Note: the PDK is modified. The flow below ran on IHP SG13G2 with a modified .lib file, in which the cells' delays, pin capacitances and power were randomly rescaled. The results are therefore not those of the original IHP SG13G2. The other PDK files (.lef, .gds, wire RC) are unchanged.

File: src/rtl/entropy_pool.sv
// Ring-oscillator entropy pool: folded raw samples, rotate-XOR whitening, repetition health test, output FIFO.
// Optional fail counter output enabled by defining ENTROPY_FAIL_CNT_EN.

module ring_counter #(
    parameter int DELAY = 79
) (
    input  logic        clk,
    input  logic        rst,
    output logic [15:0] count_o
);
    localparam int DW = $clog2(DELAY + 1);

    logic [DW-1:0] div_q;
    logic [15:0]   count_q;

    // Behavioural stand-in for the oscillator: one count per DELAY cycles.
    always_ff @(posedge clk or posedge rst) begin
        if (rst) begin
            div_q   <= '0;
            count_q <= 16'd0;
        end else if (div_q == DW'(DELAY - 1)) begin
            div_q   <= '0;
            count_q <= count_q + 16'd1;
        end else begin
            div_q   <= div_q + DW'(1);
        end
    end

    assign count_o = count_q;
endmodule

module entropy_pool #(
    parameter int NUM_CH     = 4,
    parameter int DELAY_BASE = 79,
    parameter int DELAY_STEP = 6,
    parameter int OUT_W      = 8,
    parameter int ACC_CYCLES = 8,
    parameter int WARMUP     = 64,
    parameter int REP_LIMIT  = 16,
    parameter int FIFO_DEPTH = 4
) (
    input  logic             clk,
    input  logic             rst,
    input  logic             en,
    input  logic             test_mode,
    input  logic [OUT_W-1:0] test_raw,
    output logic [OUT_W-1:0] dat,
    output logic             dat_valid,
    input  logic             dat_ready,
    output logic             health_fail,
`ifdef ENTROPY_FAIL_CNT_EN
    output logic [7:0]       fail_cnt,
`endif
    output logic             ovf
);
    localparam logic [1:0] IDLE   = 2'd0;
    localparam logic [1:0] WARM   = 2'd1;
    localparam logic [1:0] ACCUM  = 2'd2;
    localparam logic [1:0] FAILED = 2'd3;

    localparam int SCW = $clog2(ACC_CYCLES + 1);
    localparam int WCW = $clog2(WARMUP + 2);
    localparam int RCW = $clog2(REP_LIMIT + 1);
    localparam int PW  = $clog2(FIFO_DEPTH);
    localparam int CW  = PW + 1;

    function automatic logic [OUT_W-1:0] fold16(input logic [15:0] v);
        logic [OUT_W-1:0] r;
        r = '0;
        for (int b = 0; b < 16; b++) r[b % OUT_W] = r[b % OUT_W] ^ v[b];
        return r;
    endfunction

    function automatic logic [OUT_W-1:0] bitrev(input logic [OUT_W-1:0] v);
        logic [OUT_W-1:0] r;
        for (int i = 0; i < OUT_W; i++) r[i] = v[OUT_W-1-i];
        return r;
    endfunction

    function automatic logic [OUT_W-1:0] rotl1(input logic [OUT_W-1:0] v);
        return {v[OUT_W-2:0], v[OUT_W-1]};
    endfunction

    logic             rst_hi_s;
    logic [15:0]      ch_cnt_s [NUM_CH];
    logic [OUT_W-1:0] ring_raw_s, raw_s, acc_n_s;
    logic [1:0]       state_q, state_d;
    logic [OUT_W-1:0] acc_q, acc_d, prev_q, prev_d;
    logic [SCW-1:0]   sample_q, sample_d;
    logic [WCW-1:0]   warm_q, warm_d;
    logic [RCW-1:0]   rep_q, rep_d, rep_upd_s;
    logic             push_s, fail_s, pop_s, we_s, ovf_d, full_s;
    logic [PW-1:0]    wr_q, wr_d, rd_q, rd_d;
    logic [CW-1:0]    cnt_q, cnt_d;
    logic [OUT_W-1:0] mem_q [FIFO_DEPTH];
    logic [OUT_W-1:0] head_d, dat_q;
    logic             dat_valid_q, health_fail_q, ovf_q;

    assign rst_hi_s = ~rst;

    for (genvar g = 0; g < NUM_CH; g++) begin : g_ch
        ring_counter #(.DELAY(DELAY_BASE + DELAY_STEP * g)) u_rc (
            .clk     (clk),
            .rst     (rst_hi_s),
            .count_o (ch_cnt_s[g])
        );
    end

    // Fold each channel to OUT_W bits; odd channels are mirrored before combining.
    always_comb begin
        ring_raw_s = '0;
        for (int c = 0; c < NUM_CH; c++) begin
            if ((c % 2) == 1) ring_raw_s = ring_raw_s ^ bitrev(fold16(ch_cnt_s[c]));
            else              ring_raw_s = ring_raw_s ^ fold16(ch_cnt_s[c]);
        end
    end

    assign raw_s   = test_mode ? test_raw : ring_raw_s;
    assign acc_n_s = rotl1(acc_q) ^ raw_s;
    assign pop_s   = dat_valid_q & dat_ready;

    // Sequencing, whitening and health test.
    always_comb begin
        state_d   = state_q;
        acc_d     = acc_q;
        sample_d  = sample_q;
        warm_d    = warm_q;
        rep_d     = rep_q;
        prev_d    = prev_q;
        rep_upd_s = rep_q;
        push_s    = 1'b0;
        fail_s    = 1'b0;
        if (!en) begin
            state_d  = IDLE;
            acc_d    = '0;
            sample_d = '0;
            warm_d   = '0;
            rep_d    = '0;
        end else begin
            if (state_q == WARM || state_q == ACCUM) begin
                if (raw_s == prev_q) rep_upd_s = (rep_q == RCW'(REP_LIMIT)) ? rep_q : rep_q + RCW'(1);
                else                 rep_upd_s = RCW'(1);
                rep_d  = rep_upd_s;
                prev_d = raw_s;
                fail_s = (rep_upd_s >= RCW'(REP_LIMIT));
            end else begin
                rep_d = rep_q;
            end
            case (state_q)
                IDLE: begin
                    warm_d = '0;
                    if (WARMUP == 0) state_d = ACCUM;
                    else             state_d = WARM;
                end
                WARM: begin
                    if (fail_s) begin
                        state_d = FAILED;
                    end else if (int'(warm_q) >= WARMUP - 1) begin
                        state_d = ACCUM;
                        warm_d  = '0;
                    end else begin
                        warm_d  = warm_q + WCW'(1);
                    end
                end
                ACCUM: begin
                    if (fail_s) begin
                        state_d  = FAILED;
                        acc_d    = '0;
                        sample_d = '0;
                    end else if (sample_q == SCW'(ACC_CYCLES - 1)) begin
                        push_s   = 1'b1;
                        acc_d    = '0;
                        sample_d = '0;
                    end else begin
                        acc_d    = acc_n_s;
                        sample_d = sample_q + SCW'(1);
                    end
                end
                FAILED:  state_d = FAILED;
                default: state_d = IDLE;
            endcase
        end
    end

    // FIFO bookkeeping; entry into FAILED flushes, overriding any push or pop.
    always_comb begin
        wr_d   = wr_q;
        rd_d   = rd_q;
        cnt_d  = cnt_q;
        we_s   = 1'b0;
        ovf_d  = 1'b0;
        full_s = (cnt_q == CW'(FIFO_DEPTH));
        if (fail_s) begin
            wr_d  = '0;
            rd_d  = '0;
            cnt_d = '0;
        end else begin
            if (push_s && (!full_s || pop_s)) begin
                we_s = 1'b1;
                wr_d = wr_q + PW'(1);
            end else if (push_s) begin
                ovf_d = 1'b1;
            end else begin
                we_s = 1'b0;
            end
            if (pop_s) rd_d = rd_q + PW'(1);
            else       rd_d = rd_q;
            cnt_d = cnt_q + CW'(we_s) - CW'(pop_s);
        end
        if (cnt_d == '0)                  head_d = '0;
        else if (we_s && (rd_d == wr_q))  head_d = acc_n_s;
        else                              head_d = mem_q[rd_d];
    end

    // State and output registers.
    always_ff @(posedge clk or negedge rst) begin
        if (!rst) begin
            state_q       <= IDLE;
            acc_q         <= '0;
            sample_q      <= '0;
            warm_q        <= '0;
            rep_q         <= '0;
            prev_q        <= '0;
            wr_q          <= '0;
            rd_q          <= '0;
            cnt_q         <= '0;
            dat_q         <= '0;
            dat_valid_q   <= 1'b0;
            health_fail_q <= 1'b0;
            ovf_q         <= 1'b0;
            for (int i = 0; i < FIFO_DEPTH; i++) mem_q[i] <= '0;
        end else begin
            state_q       <= state_d;
            acc_q         <= acc_d;
            sample_q      <= sample_d;
            warm_q        <= warm_d;
            rep_q         <= rep_d;
            prev_q        <= prev_d;
            wr_q          <= wr_d;
            rd_q          <= rd_d;
            cnt_q         <= cnt_d;
            dat_q         <= head_d;
            dat_valid_q   <= (cnt_d != '0);
            health_fail_q <= (state_d == FAILED);
            ovf_q         <= ovf_d;
            if (we_s) mem_q[wr_q] <= acc_n_s;
        end
    end

`ifdef ENTROPY_FAIL_CNT_EN
    logic [7:0] fail_cnt_q;

    // Count entries into FAILED, saturating.
    always_ff @(posedge clk or negedge rst) begin
        if (!rst)                                                    fail_cnt_q <= 8'd0;
        else if (fail_s && state_q != FAILED && fail_cnt_q != 8'hFF) fail_cnt_q <= fail_cnt_q + 8'd1;
        else                                                         fail_cnt_q <= fail_cnt_q;
    end

    assign fail_cnt = fail_cnt_q;
`endif

    assign dat         = dat_q;
    assign dat_valid   = dat_valid_q;
    assign health_fail = health_fail_q;
    assign ovf         = ovf_q;
endmodule

File: config.mk
export PLATFORM = ihp-sg13g2
export DESIGN_NAME = entropy_pool
export DESIGN_NICKNAME = d
export VERILOG_FILES = /design/src/rtl/entropy_pool.sv
export SDC_FILE = /design/constraint.sdc
export NUM_CORES = 1
export LEC_CHECK = 0
export ABC_CLOCK_PERIOD_IN_PS = 1300
export BUFFER_PORTS_ARGS = -buffer_cell sg13g2_buf_2
export CAP_MARGIN = 25
export CORE_MARGIN = 22
export CORE_UTILIZATION = 56
export DETAILED_ROUTE_END_ITERATION = 16
export LIB_FILES = /design/modified/sg13g2_stdcell_typ_1p20V_25C.lib
export PLACE_DENSITY_LB_ADDON = 0.12
export SLEW_MARGIN = 10
export SYNTH_ARGS = -nofsm -noshare
export SYNTH_HDL_FRONTEND = slang
export SYNTH_HIERARCHICAL = 1
export SYNTH_SLANG_ARGS = --single-unit
export TNS_END_PERCENT = 10
File: constraint.sdc
create_clock -name clk -period 1.3 [get_ports clk]
set_clock_uncertainty 0.15 [all_clocks]
set_input_delay 0.065 -clock clk [delete_from_list [all_inputs] [get_ports clk]]
set_output_delay 0.065 -clock clk [all_outputs]
set_load 0.02 [all_outputs]
File: ihp-sg13g2_excerpts/config.mk
# From ihp-sg13g2/config.mk (excerpt)
# A value set with ?= is a default, which the design's own settings replace.
export DONT_USE_CELLS += \
sg13g2_lgcp_1 \
sg13g2_sighold \
sg13g2_slgcp_1 \
sg13g2_dfrbp_2
export MIN_ROUTING_LAYER    ?= Metal2
export MAX_ROUTING_LAYER    ?= Metal5
File: ihp-sg13g2_excerpts/tech.lef
# From ihp-sg13g2/lef/sg13g2_tech.lef (excerpt)
LAYER Metal2
  TYPE ROUTING ;
  DIRECTION VERTICAL ;
  PITCH 0.48 ;
  WIDTH 0.20 ;
END Metal2
LAYER Metal3
  TYPE ROUTING ;
  DIRECTION HORIZONTAL ;
  PITCH 0.42 ;
  WIDTH 0.20 ;
END Metal3
LAYER Metal4
  TYPE ROUTING ;
  DIRECTION VERTICAL ;
  PITCH 0.48 ;
  WIDTH 0.20 ;
END Metal4
LAYER Metal5
  TYPE ROUTING ;
  DIRECTION HORIZONTAL ;
  PITCH 0.42 ;
  WIDTH 0.20 ;
END Metal5
# From ihp-sg13g2/lef/sg13g2_stdcell.lef (excerpt)
SITE CoreSite
  CLASS CORE ;
  SIZE 0.48 BY 3.78 ;
END CoreSite
File: ihp-sg13g2_excerpts/setRC.tcl
# From ihp-sg13g2/setRC.tcl (excerpt)
# Resistance in kohm and capacitance in pF, per um of wire. Final timing uses extracted values instead.
set_layer_rc -layer Metal2 -resistance 2.53519E-03 -capacitance 1.69121E-04
set_layer_rc -layer Metal3 -resistance 1.54329E-03 -capacitance 1.82832E-04
set_layer_rc -layer Metal4 -resistance 6.31424E-04 -capacitance 1.66454E-04
set_layer_rc -layer Metal5 -resistance 6.84051E-04 -capacitance 8.57431E-05
set_wire_rc -signal -resistance 2.07259E-03 -capacitance 1.73072E-04
set_wire_rc -clock -resistance 2.48603E-03 -capacitance 1.44812E-04
File: ihp-sg13g2_excerpts/modified/cells.lib
/* Modified .lib (not the original IHP SG13G2 values) */
/* An excerpt, not the whole library; the values are the modified ones that the flow read. Cells:
   for some kinds of gate, the type with the most instances after synthesis of the first run. It
   also covers part of the worst setup path after synthesis of the first run. Some of that path's
   arcs have their delay table, with only the index points near the path's slews and loads. Where
   several tables fit an arc's edges, the slowest sets its delay; tables that set no delay on this
   path are left out. Further tables are examples, with their first few index points only. Other
   cells, attributes and tables are omitted. */
/* /design/modified/sg13g2_stdcell_typ_1p20V_25C.lib (modified) */
library (sg13g2_stdcell_typ_1p20V_25C) {
  delay_model : table_lookup;
  capacitive_load_unit (1,pf);
  leakage_power_unit : "1pW";
  time_unit : "1ns";
  voltage_unit : "1V";
  nom_voltage : 1.2;
  power_lut_template (POWER_7x7ds1) {
    variable_1 : input_transition_time;
    variable_2 : total_output_net_capacitance;
  }
  lu_table_template (TIMING_DELAY_7x7ds1) {
    variable_1 : input_net_transition;
    variable_2 : total_output_net_capacitance;
  }
  power_lut_template (passive_POWER_7x1ds1) {
    variable_1 : input_transition_time;
  }
  cell (sg13g2_a21oi_1) {
    area : 9.072;
    cell_leakage_power : 108.753;
    pin (Y) {
      direction : "output";
      function : "!((A1*A2)+B1)";
    }
    pin (A1) {
      direction : "input";
      capacitance : 0.00220016;
    }
    pin (A2) {
      direction : "input";
      capacitance : 0.00222613;
    }
    pin (B1) {
      direction : "input";
      capacitance : 0.00210115;
    }
  }
  cell (sg13g2_a221oi_1) {
    area : 14.5152;
    pin (Y) {
      direction : "output";
      function : "!((A1*A2)+(B1*B2)+C1)";
      timing () {
        related_pin : "A1";
        timing_sense : negative_unate;
        timing_type : combinational;
        when : "(A2 * !B1 * !B2 * !C1)";
        cell_fall (TIMING_DELAY_7x7ds1) {
          index_1 ("0.0186, 0.0966, 0.174");
          index_2 ("0.001, 0.0234");
          values ( \
            "0.0282212, 0.0832706", \
            "0.0480869, 0.106438", \
            "0.0614455, 0.127612" \
          );
        }
      }
    }
    pin (A1) {
      direction : "input";
      capacitance : 0.00216558;
    }
    pin (A2) {
      direction : "input";
      capacitance : 0.0021918;
    }
    pin (B1) {
      direction : "input";
      capacitance : 0.00213491;
    }
    pin (B2) {
      direction : "input";
      capacitance : 0.00220503;
    }
    pin (C1) {
      direction : "input";
      capacitance : 0.00208481;
    }
  }
  cell (sg13g2_and2_1) {
    area : 9.072;
    cell_leakage_power : 74.3094;
    pin (X) {
      direction : "output";
      function : "(A*B)";
    }
    pin (A) {
      direction : "input";
      capacitance : 0.00180522;
    }
    pin (B) {
      direction : "input";
      capacitance : 0.00180065;
    }
  }
  cell (sg13g2_and4_1) {
    area : 14.5152;
    pin (X) {
      direction : "output";
      function : "(A*B*C*D)";
      timing () {
        related_pin : "D";
        timing_sense : positive_unate;
        timing_type : combinational;
        cell_rise (TIMING_DELAY_7x7ds1) {
          index_1 ("0.0186, 0.0966, 0.174");
          index_2 ("0.001, 0.0234");
          values ( \
            "0.0935782, 0.149085", \
            "0.112305, 0.168068", \
            "0.126058, 0.182523" \
          );
        }
      }
    }
    pin (A) {
      direction : "input";
      capacitance : 0.00168254;
    }
    pin (B) {
      direction : "input";
      capacitance : 0.00177201;
    }
    pin (C) {
      direction : "input";
      capacitance : 0.00176874;
    }
    pin (D) {
      direction : "input";
      capacitance : 0.0017744;
    }
  }
  cell (sg13g2_buf_1) {
    area : 7.2576;
    cell_leakage_power : 119.142;
    pin (X) {
      direction : "output";
      function : "A";
    }
    pin (A) {
      direction : "input";
      capacitance : 0.00235393;
    }
  }
  cell (sg13g2_buf_2) {
    area : 9.072;
    pin (X) {
      direction : "output";
      function : "A";
      timing () {
        related_pin : "A";
        timing_sense : positive_unate;
        timing_type : combinational;
        cell_rise (TIMING_DELAY_7x7ds1) {
          index_1 ("0.0186, 0.0966");
          index_2 ("0.001, 0.0468");
          values ( \
            "0.0280342, 0.063101", \
            "0.0467542, 0.0823615" \
          );
        }
      }
    }
    pin (A) {
      direction : "input";
      capacitance : 0.00272403;
    }
  }
  cell (sg13g2_dfrbpq_1) {
    area : 48.9888;
    cell_leakage_power : 454.359;
    pin (Q) {
      direction : "output";
      function : "IQ";
      timing () {
        related_pin : "CLK";
        timing_sense : non_unate;
        timing_type : rising_edge;
        cell_rise (TIMING_DELAY_7x7ds1) {
          index_1 ("0.0186, 0.0966");
          index_2 ("0.001, 0.0234, 0.039");
          values ( \
            "0.104729, 0.148443, 0.177464", \
            "0.129902, 0.174, 0.2031" \
          );
        }
      }
    }
    pin (CLK) {
      direction : "input";
      capacitance : 0.00293586;
      internal_power () {
        rise_power (passive_POWER_7x1ds1) {
          index_1 ("0.0186, 0.0966, 0.174");
          values ( \
            "0.00817463, 0.00788877, 0.00790831" \
          );
        }
      }
    }
    pin (D) {
      direction : "input";
      capacitance : 0.0015048;
    }
    pin (RESET_B) {
      direction : "input";
      capacitance : 0.00539186;
    }
    ff (IQ,IQN) {
      clear : "RESET_B'";
      clocked_on : "CLK";
      next_state : "D";
    }
  }
  cell (sg13g2_inv_1) {
    area : 5.4432;
    cell_leakage_power : 40.9521;
    pin (Y) {
      direction : "output";
      function : "!(A)";
      timing () {
        related_pin : "A";
        timing_sense : negative_unate;
        timing_type : combinational;
        cell_rise (TIMING_DELAY_7x7ds1) {
          index_1 ("0.0186, 0.0966");
          index_2 ("0.001, 0.0234, 0.039");
          values ( \
            "0.0143953, 0.0594278, 0.0896959", \
            "0.0278834, 0.0891653, 0.120639" \
          );
        }
      }
    }
    pin (A) {
      direction : "input";
      capacitance : 0.00237998;
    }
  }
  cell (sg13g2_mux2_1) {
    area : 18.144;
    cell_leakage_power : 258.656;
    pin (X) {
      direction : "output";
      function : "(!S*A0)+(S*A1)";
      timing () {
        related_pin : "S";
        timing_sense : negative_unate;
        timing_type : combinational;
        when : "(A0 * !A1)";
        cell_fall (TIMING_DELAY_7x7ds1) {
          index_1 ("0.0186, 0.0966, 0.174");
          index_2 ("0.001, 0.0234");
          values ( \
            "0.120588, 0.178075", \
            "0.149633, 0.207057", \
            "0.168141, 0.225463" \
          );
        }
      }
      internal_power () {
        related_pin : "S";
        rise_power (POWER_7x7ds1) {
          index_1 ("0.0186, 0.0966");
          index_2 ("0.001, 0.0234, 0.039");
          values ( \
            "0.0111644, 0.0116326, 0.0116664", \
            "0.0110521, 0.0114965, 0.0115683" \
          );
        }
      }
    }
    pin (A0) {
      direction : "input";
      capacitance : 0.00264152;
    }
    pin (A1) {
      direction : "input";
      capacitance : 0.00274038;
    }
    pin (S) {
      direction : "input";
      capacitance : 0.00479779;
    }
  }
  cell (sg13g2_nand2_1) {
    area : 7.2576;
    cell_leakage_power : 62.5591;
    pin (Y) {
      direction : "output";
      function : "!(A*B)";
    }
    pin (A) {
      direction : "input";
      capacitance : 0.00251076;
    }
    pin (B) {
      direction : "input";
      capacitance : 0.00259096;
    }
  }
  cell (sg13g2_nand3_1) {
    area : 9.072;
    pin (Y) {
      direction : "output";
      function : "!(A*B*C)";
      timing () {
        related_pin : "C";
        timing_sense : negative_unate;
        timing_type : combinational;
        cell_rise (TIMING_DELAY_7x7ds1) {
          index_1 ("0.0186, 0.0966");
          index_2 ("0.001, 0.0234");
          values ( \
            "0.0244815, 0.0747974", \
            "0.0481678, 0.108882" \
          );
        }
      }
    }
    pin (A) {
      direction : "input";
      capacitance : 0.0025054;
    }
    pin (B) {
      direction : "input";
      capacitance : 0.00261826;
    }
    pin (C) {
      direction : "input";
      capacitance : 0.00259188;
    }
  }
  cell (sg13g2_nor2_1) {
    area : 7.2576;
    cell_leakage_power : 44.7787;
    pin (Y) {
      direction : "output";
      function : "!(A+B)";
      timing () {
        related_pin : "A";
        timing_sense : negative_unate;
        timing_type : combinational;
        cell_rise (TIMING_DELAY_7x7ds1) {
          index_1 ("0.0186, 0.0966");
          index_2 ("0.001, 0.0234, 0.039");
          values ( \
            "0.0226519, 0.0933752, 0.141856", \
            "0.0354297, 0.110182, 0.158825" \
          );
        }
      }
    }
    pin (A) {
      direction : "input";
      capacitance : 0.00288865;
    }
    pin (B) {
      direction : "input";
      capacitance : 0.00277311;
    }
  }
  cell (sg13g2_o21ai_1) {
    area : 9.072;
    cell_leakage_power : 132.972;
    pin (Y) {
      direction : "output";
      function : "!((A1+A2)*B1)";
      timing () {
        related_pin : "A1";
        timing_sense : negative_unate;
        timing_type : combinational;
        cell_rise (TIMING_DELAY_7x7ds1) {
          index_1 ("0.0186, 0.0966, 0.174");
          index_2 ("0.001, 0.0234, 0.039");
          values ( \
            "0.0407733, 0.136412, 0.2019", \
            "0.0581625, 0.15618, 0.22184", \
            "0.0694692, 0.173097, 0.238997" \
          );
        }
      }
    }
    pin (A1) {
      direction : "input";
      capacitance : 0.00300068;
    }
    pin (A2) {
      direction : "input";
      capacitance : 0.00297313;
    }
    pin (B1) {
      direction : "input";
      capacitance : 0.00285657;
    }
  }
  cell (sg13g2_or2_1) {
    area : 9.072;
    cell_leakage_power : 90.767;
    pin (X) {
      direction : "output";
      function : "(A+B)";
      timing () {
        related_pin : "A";
        timing_sense : positive_unate;
        timing_type : combinational;
        cell_rise (TIMING_DELAY_7x7ds1) {
          index_1 ("0.0186, 0.0966");
          index_2 ("0.001, 0.0234, 0.039");
          values ( \
            "0.0343837, 0.074628, 0.101122", \
            "0.0570535, 0.0976171, 0.124144" \
          );
        }
      }
    }
    pin (A) {
      direction : "input";
      capacitance : 0.00192563;
    }
    pin (B) {
      direction : "input";
      capacitance : 0.00179175;
    }
  }
  cell (sg13g2_xnor2_1) {
    area : 14.5152;
    cell_leakage_power : 99.3312;
    pin (Y) {
      direction : "output";
      function : "!(A^B)";
      timing () {
        related_pin : "A";
        timing_sense : positive_unate;
        timing_type : combinational;
        when : "B";
        cell_rise (TIMING_DELAY_7x7ds1) {
          index_1 ("0.0186, 0.0966, 0.174");
          index_2 ("0.001, 0.0234, 0.039");
          values ( \
            "0.0634446, 0.122586, 0.160221", \
            "0.0904017, 0.1504, 0.18822", \
            "0.108841, 0.169806, 0.207773" \
          );
        }
      }
      internal_power () {
        related_pin : "B";
        rise_power (POWER_7x7ds1) {
          index_1 ("0.0186, 0.0966");
          index_2 ("0.001, 0.0234, 0.039");
          values ( \
            "0.00668191, 0.00665414, 0.00650255", \
            "0.00639867, 0.0065311, 0.00649892" \
          );
        }
      }
    }
    pin (A) {
      direction : "input";
      capacitance : 0.00444121;
    }
    pin (B) {
      direction : "input";
      capacitance : 0.00401976;
    }
  }
}
(results with the modified .lib)
Word level (Yosys, flattened, before mapping)

Index checks and enable logic that the tools add are counted.

Register bits after elaboration: 176
Bits of input ports: 13
Output and inout port bits: 11
Logic and storage cells: 167

Add/subtract/negate cells: 15
Order comparisons: 5
Eq/ne operators: 17
Mux-type cells: 54
Bitwise operators: 39
Reduce and logical (&&, ||, !) cells: 12

Operator list:

| operator                                                          | count |
|---|---|
| two-way mux 8 bit                                                 | 10 |
| adder 16 x 1 -> 16 bit, second input constant                     | 4 |
| two-way mux 7 bit                                                 | 7 |
| adder 7 x 1 -> 7 bit, second input constant                       | 5 |
| bitwise mux 32 bit                                                | 1 |
| XOR 1 bit                                                         | 32 |
| XOR 8 bit                                                         | 4 |
| two-way mux 5 bit                                                 | 6 |
| equality test 7 bit, second input constant                        | 4 |
| binary-select mux 8 bit (select 2 bit)                            | 1 |
| demux 8 bit (select 2 bit)                                        | 1 |
| two-way mux 2 bit                                                 | 8 |
| two-way mux 4 bit                                                 | 4 |
| case mux 7 bit (2 select lines)                                   | 1 |
| two-way mux 1 bit                                                 | 13 |
| equality test 8 bit                                               | 1 |
| case mux 2 bit (4 select lines)                                   | 1 |
| greater-or-equal comparator 7 x 6 -> 1 bit, second input constant | 1 |
| equality test 2 bit, second input constant                        | 3 |
| greater-or-equal comparator 3 bit, second input constant          | 2 |
| inverter 2 -> 3 bit                                               | 2 |
| adder 5 x 1 -> 5 bit, second input constant                       | 1 |
| equality test 5 bit, second input constant                        | 1 |
| greater-or-equal comparator 5 bit, second input constant          | 1 |
| other kinds (22)                                                  | 28 |

Longest topological paths before layout

Gate-level depths: netlist of the first run.

Depth in word-level cells: 23
Mapped depth: 16
Depth with buffers taken out: 10

Cells and area by module

The synthesis of the first run kept the hierarchy.

By module, submodules not included:

| module                      | times used | cells an instance | area an instance (um^2) | seq. area each (um^2) |
|---|---|---|---|---|
| entropy_pool                | 1          | 542               | 9051.8                  | 4066.1 |
| ring_counter (g_ch[2].u_rc) | 1          | 103               | 2028.5                  | 1126.7 |
| ring_counter (g_ch[0].u_rc) | 1          | 99                | 1955.9                  | 1126.7 |
| ring_counter (g_ch[3].u_rc) | 1          | 85                | 1827.1                  | 1126.7 |
| ring_counter (g_ch[1].u_rc) | 1          | 87                | 1825.2                  | 1126.7 |

Worst setup path before layout of the first run

No wires, ideal clock.

Kind: reg-to-reg
Start point: register g_ch[1].u_rc.count_q[2]
End point: register mem_q[6] (netlist bit)
Library setup time: 0.081 ns
Arrival: 1.068 ns
Data required time: 1.069 ns
Slack: 0.001 ns
Stages on the path, launching flop included: 13
Path buffers: 3
Clock period less this slack: 1.299 ns
Cells stage by stage: dfrbpq_1 -> xor2_1 -> xnor2_1 -> xnor2_1 -> mux2_1 -> a22oi_1 -> and4_1 -> buf_2 -> a221oi_1 -> buf_1 -> nand3_1 -> buf_1 -> mux2_1

Cells in the longest elaborated chain, start to end: 19
Elaborated cells between the ends (all ways): 20
Those cells by class: 1 x order compare; 1 x eq/ne; 13 x mux; 4 x bitwise; 1 x reduce/logical

Ends and longest elaborated chain:

| item                           | line | RTL |
|---|---|---|
| start: declaration             | 14   | `logic [15:0] count_q;` |
| start signal: assignment       | 23   | `count_q <= count_q + 16'd1;` |
| XOR 1 bit *                    | 70   | `for (int b = 0; b < 16; b++) r[b % OUT_W] = r[b % OUT_W] ^ v[b];` |
| XOR 8 bit *                    | 113  | `if ((c % 2) == 1) ring_raw_s = ring_raw_s ^ bitrev(fold16(ch_cnt_s[c]));` |
| XOR 8 bit *                    | 114  | `else ring_raw_s = ring_raw_s ^ fold16(ch_cnt_s[c]);` |
| XOR 8 bit *                    | 113  |  |
| two-way mux 8 bit *            | 118  | `assign raw_s = test_mode ? test_raw : ring_raw_s;` |
| equality test 8 bit *          | 141  | `if (raw_s == prev_q) rep_upd_s = (rep_q == RCW'(REP_LIMIT)) ? rep_q : rep_q + RCW'(1);` |
| two-way mux 5 bit *            | 141  |  |
| two-way mux 5 bit *            | 140  | `if (state_q == WARM \|\| state_q == ACCUM) begin` |
| [3 not listed]                 | -    |  |
| two-way mux 1 bit *            | 133  | `if (!en) begin` |
| two-way mux 1 bit              | 166  | `if (fail_s) begin` |
| two-way mux 1 bit              | 149  | `case (state_q)` |
| two-way mux 1 bit              | 133  |  |
| logical AND 1 bit              | 198  | `if (push_s && (!full_s \|\| pop_s)) begin` |
| two-way mux 1 bit              | 198  |  |
| two-way mux 1 bit              | 193  | `if (fail_s) begin` |
| two-way mux 1 bit *            | 193  |  |
| end signal: indexed assignment | 246  | `if (we_s) mem_q[wr_q] <= acc_n_s;` |
| end: declaration               | 95   | `logic [OUT_W-1:0] mem_q [FIFO_DEPTH];` |

Every way passes the cells marked *; elsewhere a longest branch is shown, timed or not. The select of a mux whose other input is x is not followed.
A chain may end at the register's enable or synchronous reset.

Worst setup path after layout of the first run

Start point: register g_ch[3].u_rc.count_q[3]
End point: register dat_q[4], in the netlist dat[4]

Cells in the longest elaborated chain, start to end: 21
Elaborated cells between the ends (all ways): 32
Those cells by class: 2 x add/sub; 1 x order compare; 2 x eq/ne; 20 x mux; 4 x bitwise; 3 x reduce/logical

Ends and longest elaborated chain:

| item                              | line | RTL |
|---|---|---|
| start: declaration                | 14   |  |
| start signal: assignment          | 23   |  |
| XOR 1 bit *                       | 70   |  |
| XOR 8 bit *                       | 113  |  |
| two-way mux 8 bit *               | 118  |  |
| equality test 8 bit               | 141  |  |
| two-way mux 5 bit                 | 141  |  |
| two-way mux 5 bit                 | 140  |  |
| two-way mux 5 bit                 | 133  |  |
| greater-or-equal comparator 5 bit | 145  | `fail_s = (rep_upd_s >= RCW'(REP_LIMIT));` |
| [6 not listed]                    | -    |  |
| two-way mux 1 bit                 | 198  |  |
| two-way mux 1 bit                 | 193  |  |
| adder 3 x 1 -> 3 bit              | 208  | `cnt_d = cnt_q + CW'(we_s) - CW'(pop_s);` |
| subtractor 3 x 1 -> 3 bit         | 208  |  |
| two-way mux 3 bit                 | 193  |  |
| logical NOT 3 bit                 | 210  | `if (cnt_d == '0) head_d = '0;` |
| two-way mux 8 bit *               | 210  |  |
| via head_d[4]                     | 96   | `logic [OUT_W-1:0] head_d, dat_q;` |
| end signal: assignment            | 227  | `dat_q <= '0;` |
| end signal: assignment            | 242  | `dat_q <= head_d;` |
| end: declaration                  | 96   |  |

The timed path passes the listed nets; every way through them passes the cells marked *. The select of a mux whose other input is x is not followed.

The excerpt's cells in the synthesized netlist of the first run

Cells by type:

| library cell     | count | area (um^2) |
|---|---|---|
| dfrbpq_1         | 175   | 8573.0 |
| xnor2_1          | 112   | 1625.7 |
| nand2_1          | 79    | 573.4 |
| nand3_1          | 53    | 480.8 |
| mux2_1           | 52    | 943.5 |
| o21ai_1          | 50    | 453.6 |
| nor2_1           | 41    | 297.6 |
| inv_1            | 40    | 217.7 |
| a21oi_1          | 37    | 335.7 |
| buf_1            | 29    | 210.5 |
| and2_1           | 17    | 154.2 |
| or2_1            | 12    | 108.9 |
| a221oi_1         | 10    | 145.2 |
| buf_2            | 7     | 63.5 |
| and4_1           | 5     | 72.6 |
| other types (24) | 197   | 2432.8 |
| total            | 916   | 16688.6 |

Worst setup path after synthesis of the first run, arc by arc

No wires, ideal clock.

Kind: reg-to-reg
Launch clock arrival: 0.0000 ns

Arcs:

| library cell | arc      | transitions  | slew at the input (ns) | fanout | load capacitance (pF) | cell delay (ns) |
|---|---|---|---|---|---|---|
| dfrbpq_1     | CLK to Q | rise to rise | 0.0000                 | 4      | 0.0143                | 0.1246 |
| xor2_1       | A to X   | rise to rise | 0.0456                 | 1      | 0.0045                | 0.0916 |
| xnor2_1      | A to Y   | rise to rise | 0.0580                 | 1      | 0.0045                | 0.0863 |
| xnor2_1      | A to Y   | rise to rise | 0.0635                 | 2      | 0.0075                | 0.0963 |
| mux2_1       | S to X   | rise to fall | 0.0844                 | 1      | 0.0021                | 0.1480 |
| a22oi_1      | B1 to Y  | fall to rise | 0.0286                 | 2      | 0.0045                | 0.0450 |
| and4_1       | D to X   | rise to rise | 0.0436                 | 1      | 0.0028                | 0.1040 |
| buf_2        | A to X   | rise to rise | 0.0256                 | 5      | 0.0133                | 0.0391 |
| a221oi_1     | A1 to Y  | rise to fall | 0.0195                 | 1      | 0.0023                | 0.0317 |
| buf_1        | A to X   | fall to fall | 0.0348                 | 5      | 0.0137                | 0.0455 |
| nand3_1      | C to Y   | fall to rise | 0.0259                 | 1      | 0.0024                | 0.0298 |
| buf_1        | A to X   | rise to rise | 0.0241                 | 8      | 0.0387                | 0.0803 |
| mux2_1       | S to X   | rise to fall | 0.0828                 | 1      | 0.0015                | 0.1458 |

Arrival: 1.0680 ns
Data required time: 1.0693 ns
Slack: 0.0013 ns

(results with the modified .lib)
==> impl_metrics.toml, run 1 <==
[placed_design]
placed_cell_area_sq_um = 18100
io_buffers = 23
dpl.hpwl_um = 21200
dp.cells = 1084
place_congestion = 0.498

[drt]
vias = 7258
wl_metal2_um = 16000
drcViolationCount = 0
metal4_wirelength_um = 946
drtIter0Drc = 411
viasPerCell = 6.22
antenna_left = 0
wl_metal3_um = 11300
drt_first_pass_iters = 4
wl_per_cell_um = 24.2
totalWireLength_um = 28200

[final_layout]
syn_to_final_growth_pct = 20.5
nNetsFinal = 1167
drive_gt1_share_pct = 15.4
final_common_cell = "dfrbpq_1"
final-instance-count-excl-fill = 1167
diodes = 0
final_cell_mix = "dfrbpq_1, buf_1, xnor2_1"
design_area_sq_um = 20100

[timing]
slew_headroom_pct = 88.1
finalHoldViolCount = 0
tightest_slew_ns = 0.299
slew_violations = 0
timing.fmax_mhz = 669
rsz0062_at_grt = "yes"
holdWs_ns = 0.00911
timing.final.crit_share_pct = 115
min_period_ns = 1.50
setup_viol = 70
finalWorstSetupSlack_ns = -0.195
drv_fanout = 1

[power]
peakVddDrop_mv = 15.3
powerDensity_nw_per_um2 = 670
totalPowerFinal_w = 0.0135
p_leak_nw = 610

[worst_setup_path]
critPathRequiredTime_ns = 1.25
crit_path_cell_trace = "xnor2_1 -> buf_2 -> xnor2_1 -> buf_2 -> xnor2_1 -> buf_2 -> mux2_1 -> a22oi_1 -> and4_2 -> buf_2 -> buf_8 -> a21oi_1 -> mux2_1 -> buf_2 -> a221oi_1 -> nor4_1"
cp-end-kind = "register"
crit_type = "register to register"
path_common_cell = "buf_2"
slowest_stage = "and4_2"
path_max_fanout = 8
critical_path_arrival_ns = 1.45
max_stage_delay_ns = 0.14
cp-start-kind = "register"

[logic_synthesis]
syn_area_per_cell_sq_um = 18.2
synth.mux.area_fraction_pct = 6.13
synth-seq-cells = 175
synth_comb_area_leader = "simple AND/OR/NAND/NOR gates"
netlist_instances = 916
yosysSeqAreaShare_pct = 51.4
yosys.area_share.simple_pct = 18.2
synth_area_sq_um = 16700
synth_xor_area_share_pct = 13.9
synth-compound-area-share_pct = 6.84
synth_nets = 929
yosys_warnings = 7
synth_cell_types = 39

[clock_network]
clockRootBuffer = "buf_8"
cts_buffer_depth = 3
clock-sinks = 175
clk_pin_slew_ns = 0.01
cts_max_level = 5
tritoncts = "done"
clk_latency_ns = 0.18
numCtsBuffers = 49

[floorplan]
die_area_sq_um = 46900
die_height_um = 217
taps = 0
core.rowCount = 45
core_area_sq_um = 29300
start_util_pct = 56.9
ios = 24
die_x_um = 217

[status]
violations = "fanout limit, setup timing"
outcome = "finished, violations left"

[flow_run]
drv_cap = 0

[min_path]
hold_path_class = "primary input to register"

[global_routing]
grt_usage_pct = 8.09
overflow = 0
grt_pass1_wl_um = 46500
grt_max_degree = 17
antenna_found_initial = 0
grt_pass1_vias = 7472
-- power by group --
part / internal, W / switching (W) / total (W)
clock network: 0.00479 / 0.00182 / 0.00660
logic: 0.000699 / 0.000585 / 0.00128
registers: 0.00550 / 0.0000835 / 0.00559
-- per-stage QoR --
stage | setup TNS, ns | util (%) | worst slack (ns)
after floorplan | 0 | - | 0.00130
final | -8.34 | 68.6 | -0.195
after global routing | -13.88 | 68.6 | -0.277
after CTS | -9.45 | 67.9 | -0.184
after detailed placement | -9.58 | 61.6 | -0.201
after global placement | -6.20 | 61.6 | -0.139
-- synth_stat cells --
cell | n | area share (%)
a21o_1 | 8 | 0.61
dlygate4sd2_1 | 1 | 0.087
buf_8 | 1 | 0.14
nor4_1 | 17 | 1.1
nand2b_1 | 21 | 1.1
buf_4 | 4 | 0.35
buf_2 | 7 | 0.38
nor3_1 | 19 | 1.0
mux2_1 | 52 | 5.7
nand3b_1 | 4 | 0.30
o21ai_1 | 50 | 2.7
nand3_1 | 53 | 2.9
a21oi_2 | 2 | 0.17
dfrbpq_1 | 175 | 51
buf_1 | 29 | 1.3
nor4_2 | 6 | 0.78
nor3_2 | 4 | 0.39
xnor2_1 | 112 | 9.7
and2_2 | 1 | 0.065
nand4_1 | 30 | 2.0
a22oi_1 | 7 | 0.46
or2_1 | 12 | 0.65
xor2_1 | 48 | 4.2
a221oi_1 | 10 | 0.87
nand2_1 | 79 | 3.4
a21oi_1 | 37 | 2.0
and4_1 | 5 | 0.43
nor2_1 | 41 | 1.8
and3_1 | 4 | 0.30
or3_1 | 1 | 0.076
inv_1 | 40 | 1.3
inv_4 | 1 | 0.065
or2_2 | 1 | 0.065
nand2_2 | 1 | 0.065
or3_2 | 1 | 0.087
nor2b_1 | 9 | 0.49
or4_1 | 2 | 0.17
and2_1 | 17 | 0.92
mux2_2 | 4 | 0.48
-- path summary, 6_finish.rpt --
path                                                      from                      end  slack, ns  cells past startpoint
setup reg to reg           g_ch[3].u_rc/count_o[3]$_DFFE_PP0P_         dat[4]$_DFF_PN0_      -0.20                     16
hold reg to reg                        sample_q[3]$_DFFE_PN0P_  sample_q[3]$_DFFE_PN0P_       0.03                      1
max in group asynchronous                                  rst    warm_q[1]$_DFFE_PN0P_       0.49                      6
setup / recovery           g_ch[3].u_rc/count_o[3]$_DFFE_PP0P_         dat[4]$_DFF_PN0_      -0.20                     16
hold / removal                                     test_raw[3]    prev_q[3]$_DFFE_PN0P_      0.009                      3
min in group asynchronous                                  rst    mem_q[24]$_DFFE_PN0P_       0.06                      2
-- flip-flops by register name, summed over array words and instances, names as in the netlist --
| register | cells |
|---|---|
| prev_q | 8 |
| dat | 8 |
| acc_q | 8 |
| g_ch.u_rc/div_q | 28 |
| state_q | 2 |
| g_ch.u_rc/count_o | 64 |
| rep_q | 5 |
| ovf | 1 |
| rd_q | 2 |
| mem_q | 32 |
| warm_q | 6 |
| cnt_q | 3 |
| sample_q | 4 |
| dat_valid | 1 |
| health_fail | 1 |
| wr_q | 2 |
-- kinds of logic (layout without fill, tap and decap cells) --
logic type	after synthesis	in the layout
AOI/OAI and AO/OA	114	114
buffers and inverters	83	334
muxes	56	56
xor gates and xnor gates	160	160
DFF	175	175
and+or+nand+nor	328	328
-- critical path: cells and delay by family (launching register included) --
family                 cells  cell delay (ns)
AND/OR/NAND/NOR            2             0.17
multiplexers               2             0.24
AO/OA/AOI/OAI              3             0.19
flip-flops                 1             0.12
XOR/XNOR                   3             0.27
buffers and inverters      6             0.30
-- repair_timing --
item,4_1_cts,5_1_grt
hold buffers,5,0
hold endpoints to repair,54,0
pin swaps,19,17
cloned,0,0
setup endpoints to repair,72,74
setup buffers,8,7
gates resized for setup,18,26
-- layout make-up --
class,count,area [sq um]
clock buffers,64,1640
fillers,1337,9200
inverters,41,229
multi-input cells,658,7620
flip-flops and latches,175,8580
repair buffers,229,2040
-- metal layers --
layer	track usage [%]	share of wire, %	vias up
Metal4	0.0935	3.4	0
Metal2	21.9	57	3300
Metal3	11.6	40	185
Metal1	-	-	3773
Metal5	0	0	-
Note: power is estimated with default switching activity, not from simulation.
==> run 2, diff against run 1 <==
--- a/config.mk
+++ b/config.mk
@@ -9,7 +9,8 @@
 export BUFFER_PORTS_ARGS = -buffer_cell sg13g2_buf_2
 export CAP_MARGIN = 25
 export CORE_MARGIN = 22
-export CORE_UTILIZATION = 56
+export CORE_UTILIZATION = 57
+export CTS_BUF_LIST = sg13g2_buf_8
 export DETAILED_ROUTE_END_ITERATION = 16
 export LIB_FILES = /design/modified/sg13g2_stdcell_typ_1p20V_25C.lib
 export PLACE_DENSITY_LB_ADDON = 0.12
(results with the modified .lib)
==> run 2 against run 1 <==
The flow still finishes with violations (fanout limit, setup timing). Critical path type unchanged. Power is 12% lower. Largest power group is now sequential cells. Sequential share of layout area is 1.5 points higher. Highest routed layer unchanged. First-iteration DRC count is 3.4% higher. Utilization is 1.7 points lower. Clock power is 23% lower. Global-route usage is 0.17 points higher. Flip-flop and latch count stayed put. Fmax is 3.9% higher. Count of clock-buffer cells in the layout is 15 lower.
==> impl_metrics.toml, run 2 (synthesized netlist as in run 1, its figures left out) <==
[clock_network]
cts_max_level = 5
clk_latency_ns = 0.14
clk_pin_slew_ns = 0.01
clockRootBuffer = "buf_8"
tritoncts = "done"
numCtsBuffers = 49
cts_buffer_depth = 3
clock-sinks = 175

[worst_setup_path]
path_common_cell = "xnor2_1"
slowest_stage = "mux2_2"
cp_top_family = "XOR/XNOR gates"
crit_type = "register to register"
critPathRequiredTime_ns = 1.21
cp_num_buf_inv = 2
crit_cells = 11
r2r-start = "g_ch[3].u_rc/count_o[15]$_DFFE_PP0P_"
r2r_setup_slack_ns = -0.14
max_stage_delay_ns = 0.17
cp-start-kind = "register"
cp-end-kind = "register"
critPathLaunch = "g_ch[3].u_rc/count_o[15]$_DFFE_PP0P_"
path_max_fanout = 8
rr_worst_depth = 11
critical_path_arrival_ns = 1.35
r2r_end = "mem_q[5]$_DFFE_PN0P_"
crit_path_cell_trace = "xnor2_1 -> xnor2_1 -> xnor2_1 -> mux2_2 -> a22oi_1 -> and4_2 -> buf_2 -> a221oi_1 -> nand3_1 -> buf_8 -> mux2_1"
crit_path_end = "mem_q[5]$_DFFE_PN0P_"

[drt]
totalWireLength_um = 28100
antenna_left = 0
wl_per_cell_um = 24.5
drt_first_pass_iters = 4
drtIter0Drc = 425
vias = 7241
drcViolationCount = 0
viasPerCell = 6.32

[global_routing]
grt_usage_pct = 8.26
grt_max_degree = 17
grt_pass1_wl_um = 45100
grt_pass1_vias = 7266
overflow = 0
antenna_found_initial = 0

[placed_design]
io_buffers = 23
place_congestion = 0.473
dpl.hpwl_um = 21100
placed_cell_area_sq_um = 17900
dp.cells = 1070

[final_layout]
drive_gt1_share_pct = 13.0
final_common_cell = "dfrbpq_1"
diodes = 0
final-instance-count-excl-fill = 1146
syn_to_final_growth_pct = 16.5
nNetsFinal = 1146
design_area_sq_um = 19400
largest_register_ffs = 64
final_util_pct = 66.9
final_cell_mix = "dfrbpq_1, buf_1, xnor2_1"

[timing]
tightest_slew_ns = 0.267
fin_setup_tns_ns = -5.26
finalWorstSetupSlack_ns = -0.139
timing.final.crit_share_pct = 111
slew_headroom_pct = 89.3
rsz0062_at_grt = "yes"
timing.fmax_mhz = 695
drv_fanout = 1
setup_viol = 64
slew_violations = 0
finalHoldViolCount = 0
min_period_ns = 1.44
holdWs_ns = 0.0245

[power]
powerDensity_nw_per_um2 = 613
peakVddDrop_mv = 13.7
p_leak_nw = 618

[floorplan]
core_area_sq_um = 29100
ios = 24
die_area_sq_um = 46300
start_util_pct = 57.4
die_height_um = 215
taps = 0
core.rowCount = 45
die_x_um = 215

[status]
violations = "fanout limit, setup timing"
outcome = "finished, violations left"

[min_path]
holdPathStages = 3
hold_path_class = "primary input to register"
min_from = "test_raw[1]"

[flow_run]
drv_cap = 0
==> run 2: changes by cell type in the layout (fill, tap and decap cells not counted), sizes merged <==
cell         change
dlygate4sd3      -2
buf             -34
inv             +15
==> run 2: what timing repair did <==
item                       CTS  global route
hold buffers                 3             0
pin swaps                   16            11
setup buffers                7             2
hold endpoints to repair    24             0
cloned                       0             0
setup endpoints to repair   72            73
gates resized for setup      7            25
==> run 2: per-layer routing <==
metal | GRT usage [%] | wire length, um | vias to the layer above
Metal1 | - | - | 3727
Metal2 | 22.7 | 15900 | 3307
Metal3 | 11.5 | 11100 | 207
Metal4 | 0.166 | 1080 | 0
Metal5 | 0 | 0 | -
==> run 2: worst min-delay path by stage <==
stage,slack [ns],to
floorplan,-0.02,acc_q[0]$_DFFE_PN0P_
global placement,0.02,sample_q[3]$_DFFE_PN0P_
detailed placement,0.02,mem_q[9]$_DFFE_PN0P_
CTS,0.02,prev_q[1]$_DFFE_PN0P_
global route,0.02,prev_q[1]$_DFFE_PN0P_
finish,0.02,prev_q[1]$_DFFE_PN0P_
==> run 2: worst reg2reg max path, stage delays in order (launching register included) <==
cell	delay (ns)
dfrbpq_1	0.12
xnor2_1	0.12
xnor2_1	0.11
xnor2_1	0.10
mux2_2	0.17
a22oi_1	0.07
and4_2	0.15
buf_2	0.05
a221oi_1	0.06
nand3_1	0.06
buf_8	0.05
mux2_1	0.14
==> run 2: area by class of cell <==
class	instances	area, sq um
clock inverters	15	81.6
clock buffers	49	1160
fillers	1341	9630
multi-input cells	658	7590
inverters	41	229
flip-flops and latches	175	8570
repair buffers	208	1810
==> run 2: power breakdown <==
part           total (W)  switching (W)  internal, W
clock            0.00509        0.00162      0.00347
combinational    0.00124       0.000583     0.000656
sequential       0.00558      0.0000823      0.00550
==> run 2: metrics by stage <==
stage               total power [W]  setup WS [ns]
CTS                          0.0120         -0.146
detailed placement          0.00679         -0.247
floorplan                   0.00638        0.00130
finish                       0.0119         -0.139
global route                 0.0123         -0.252
global placement            0.00675         -0.173
==> run 3, diff against run 2 <==
--- a/config.mk
+++ b/config.mk
@@ -12,8 +12,10 @@
 export CORE_UTILIZATION = 57
 export CTS_BUF_LIST = sg13g2_buf_8
 export DETAILED_ROUTE_END_ITERATION = 16
+export GPL_TIMING_DRIVEN = 0
 export LIB_FILES = /design/modified/sg13g2_stdcell_typ_1p20V_25C.lib
 export PLACE_DENSITY_LB_ADDON = 0.12
+export RECOVER_POWER = 100
 export SLEW_MARGIN = 10
 export SYNTH_ARGS = -nofsm -noshare
 export SYNTH_HDL_FRONTEND = slang
(results with the modified .lib)
==> run 3 against run 2 <==
The flow still finishes with violations (fanout limit, setup timing). Critical path type unchanged. Power increased by 0.98%. Hold slack got worse by 0.0064 ns. Count of clock-buffer cells in the layout unchanged. Combinational power increased by 9%. Utilization decreased by 0.17 points. First-iteration DRC count decreased by 2.6%. Non-clock buffer count decreased by 54. Flip-flop and latch count unchanged. Sequential share of layout area increased by 0.14 points. Global-route usage about the same. Via count decreased by 3.6%. Critical path depth increased by 3.
==> impl_metrics.toml, run 3 (synthesized netlist as in run 1, its figures left out) <==
[placed_design]
place_congestion = 0.461
dpl.hpwl_um = 20100
placed_cell_area_sq_um = 17300
io_buffers = 21
dp_slack_ns = -0.347

[floorplan]
ios = 24
die_area_sq_um = 46300
die_height_um = 215
core_area_sq_um = 29100
die_x_um = 215
core.rowCount = 45
start_util_pct = 57.4
taps = 0

[flow_run]
drv_cap = 0

[final_layout]
fillers = 1352
syn_to_final_growth_pct = 16.2
diodes = 0
nNetsFinal = 1092
design_area_sq_um = 19400
largest_register_ffs = 64
final_common_cell = "dfrbpq_1"
final_cell_mix = "dfrbpq_1, xnor2_1, buf_1"
final_util_pct = 66.7
drive_gt1_share_pct = 14.6

[drt]
drcViolationCount = 0
drtIter0Drc = 414
antenna_left = 0
totalWireLength_um = 28200
wl_per_cell_um = 25.9
drt_first_pass_iters = 5
vias = 6978
viasPerCell = 6.39

[timing]
slew_violations = 0
rsz0062_at_grt = "yes"
drv_fanout = 1
tightest_slew_ns = 0.301
setup_viol = 71
min_period_ns = 1.50
timing.final.crit_share_pct = 115
holdWs_ns = 0.0181
timing.fmax_mhz = 667
slew_headroom_pct = 88.0
finalWorstSetupSlack_ns = -0.200
finalHoldViolCount = 0

[power]
p_leak_nw = 621
totalPowerFinal_w = 0.0120
powerDensity_nw_per_um2 = 621
peakVddDrop_mv = 10.8

[worst_setup_path]
cp-start-kind = "register"
critical_path_arrival_ns = 1.41
cp-end-kind = "register"
max_stage_delay_ns = 0.15
critPathRequiredTime_ns = 1.21
path_max_fanout = 6
crit_path_cell_trace = "xor2_1 -> xnor2_1 -> xnor2_1 -> buf_1 -> mux2_1 -> a22oi_1 -> buf_1 -> nand4_1 -> buf_2 -> o21ai_1 -> buf_2 -> nand4_1 -> and3_1 -> nor3_2"
crit_type = "register to register"
rr_worst_depth = 14
slowest_stage = "dfrbpq_1"

[min_path]
holdPathStages = 3
hold_path_class = "primary input to register"

[global_routing]
grt_max_degree = 17
grt_pass1_vias = 7108
grt_pass1_wl_um = 44600
grt_usage_pct = 8.25
overflow = 0
antenna_found_initial = 0

[clock_network]
clk_latency_ns = 0.14
tritoncts = "done"
cts_max_level = 5
numCtsBuffers = 49
clockRootBuffer = "buf_8"
clock-sinks = 175
clk_pin_slew_ns = 0.01
cts_buffer_depth = 3

[status]
violations = "fanout limit, setup timing"
outcome = "finished, violations left"
-- run 3: timing repair --
item                                    CTS  global route
hold endpoints to repair                 23             0
setup buffers                            26            11
endpoints found under the setup margin   74            74
resized for setup                        80            32
hold buffers                              3             0
pin swaps                                37            20
-- run 3: final timing paths --
kind                       slack [ns]                                  from                         endpoint
min in group asynchronous        0.15                                   rst            mem_q[15]$_DFFE_PN0P_
min reg2reg                      0.03               sample_q[3]$_DFFE_PN0P_          sample_q[3]$_DFFE_PN0P_
max reg2reg                     -0.20  g_ch[1].u_rc/count_o[11]$_DFFE_PP0P_               cnt_q[2]$_DFF_PN0_
min                              0.02                           test_raw[1]            prev_q[1]$_DFFE_PN0P_
max                             -0.20  g_ch[1].u_rc/count_o[11]$_DFFE_PP0P_               cnt_q[2]$_DFF_PN0_
max in group asynchronous        0.43                                   rst  g_ch[2].u_rc/div_q[2]$_DFF_PP0_
-- run 3: worst max-delay path: cells and delay by family (launching register included) --
family / cells / cell delay [ns]
xor gates and xnor gates: 3 / 0.33
AOI/OAI and AO/OA: 2 / 0.13
muxes: 1 / 0.13
and+or+nand+nor: 4 / 0.31
DFF: 1 / 0.15
buffers and inverters: 4 / 0.20
-- run 3: layout make-up --
| cell class | count | area [sq um] | area share [%] |
|---|---|---|---|
| buffer | 42 | 501 | 2.58 |
| clock buffer | 49 | 1160 | 5.96 |
| clock inverter | 15 | 81.6 | 0.421 |
| inverter | 41 | 229 | 1.18 |
| multi-input combinational | 658 | 7690 | 39.7 |
| sequential | 175 | 8580 | 44.3 |
| timing repair buffer | 112 | 1150 | 5.92 |
-- run 3: power breakdown --
group	internal [W]	switching, W	total, W
Sequential	0.00550	0.0000859	0.00559
Clock	0.00347	0.00163	0.00510
Combinational	0.000684	0.000666	0.00135
-- run 3: through the flow --
stage / setup TNS (ns) / cells
2_1_floorplan: 0 / 916
3_3_place_gp: -20.87 / 937
3_5_place_dp: -17.22 / 989
4_1_cts: -6.90 / 1081
5_1_grt: -16.03 / 1092
6_report: -8.73 / 1092
-- run 3: layer usage --
metal | routed length (um) | up-vias | track usage [%] | share of wire (%)
Metal1 | - | 3614 | - | -
Metal2 | 15800 | 3183 | 22.0 | 56
Metal3 | 11400 | 179 | 12.1 | 41
Metal4 | 1000 | 2 | 0.00978 | 3.6
Metal5 | 0 | - | 0 | 0
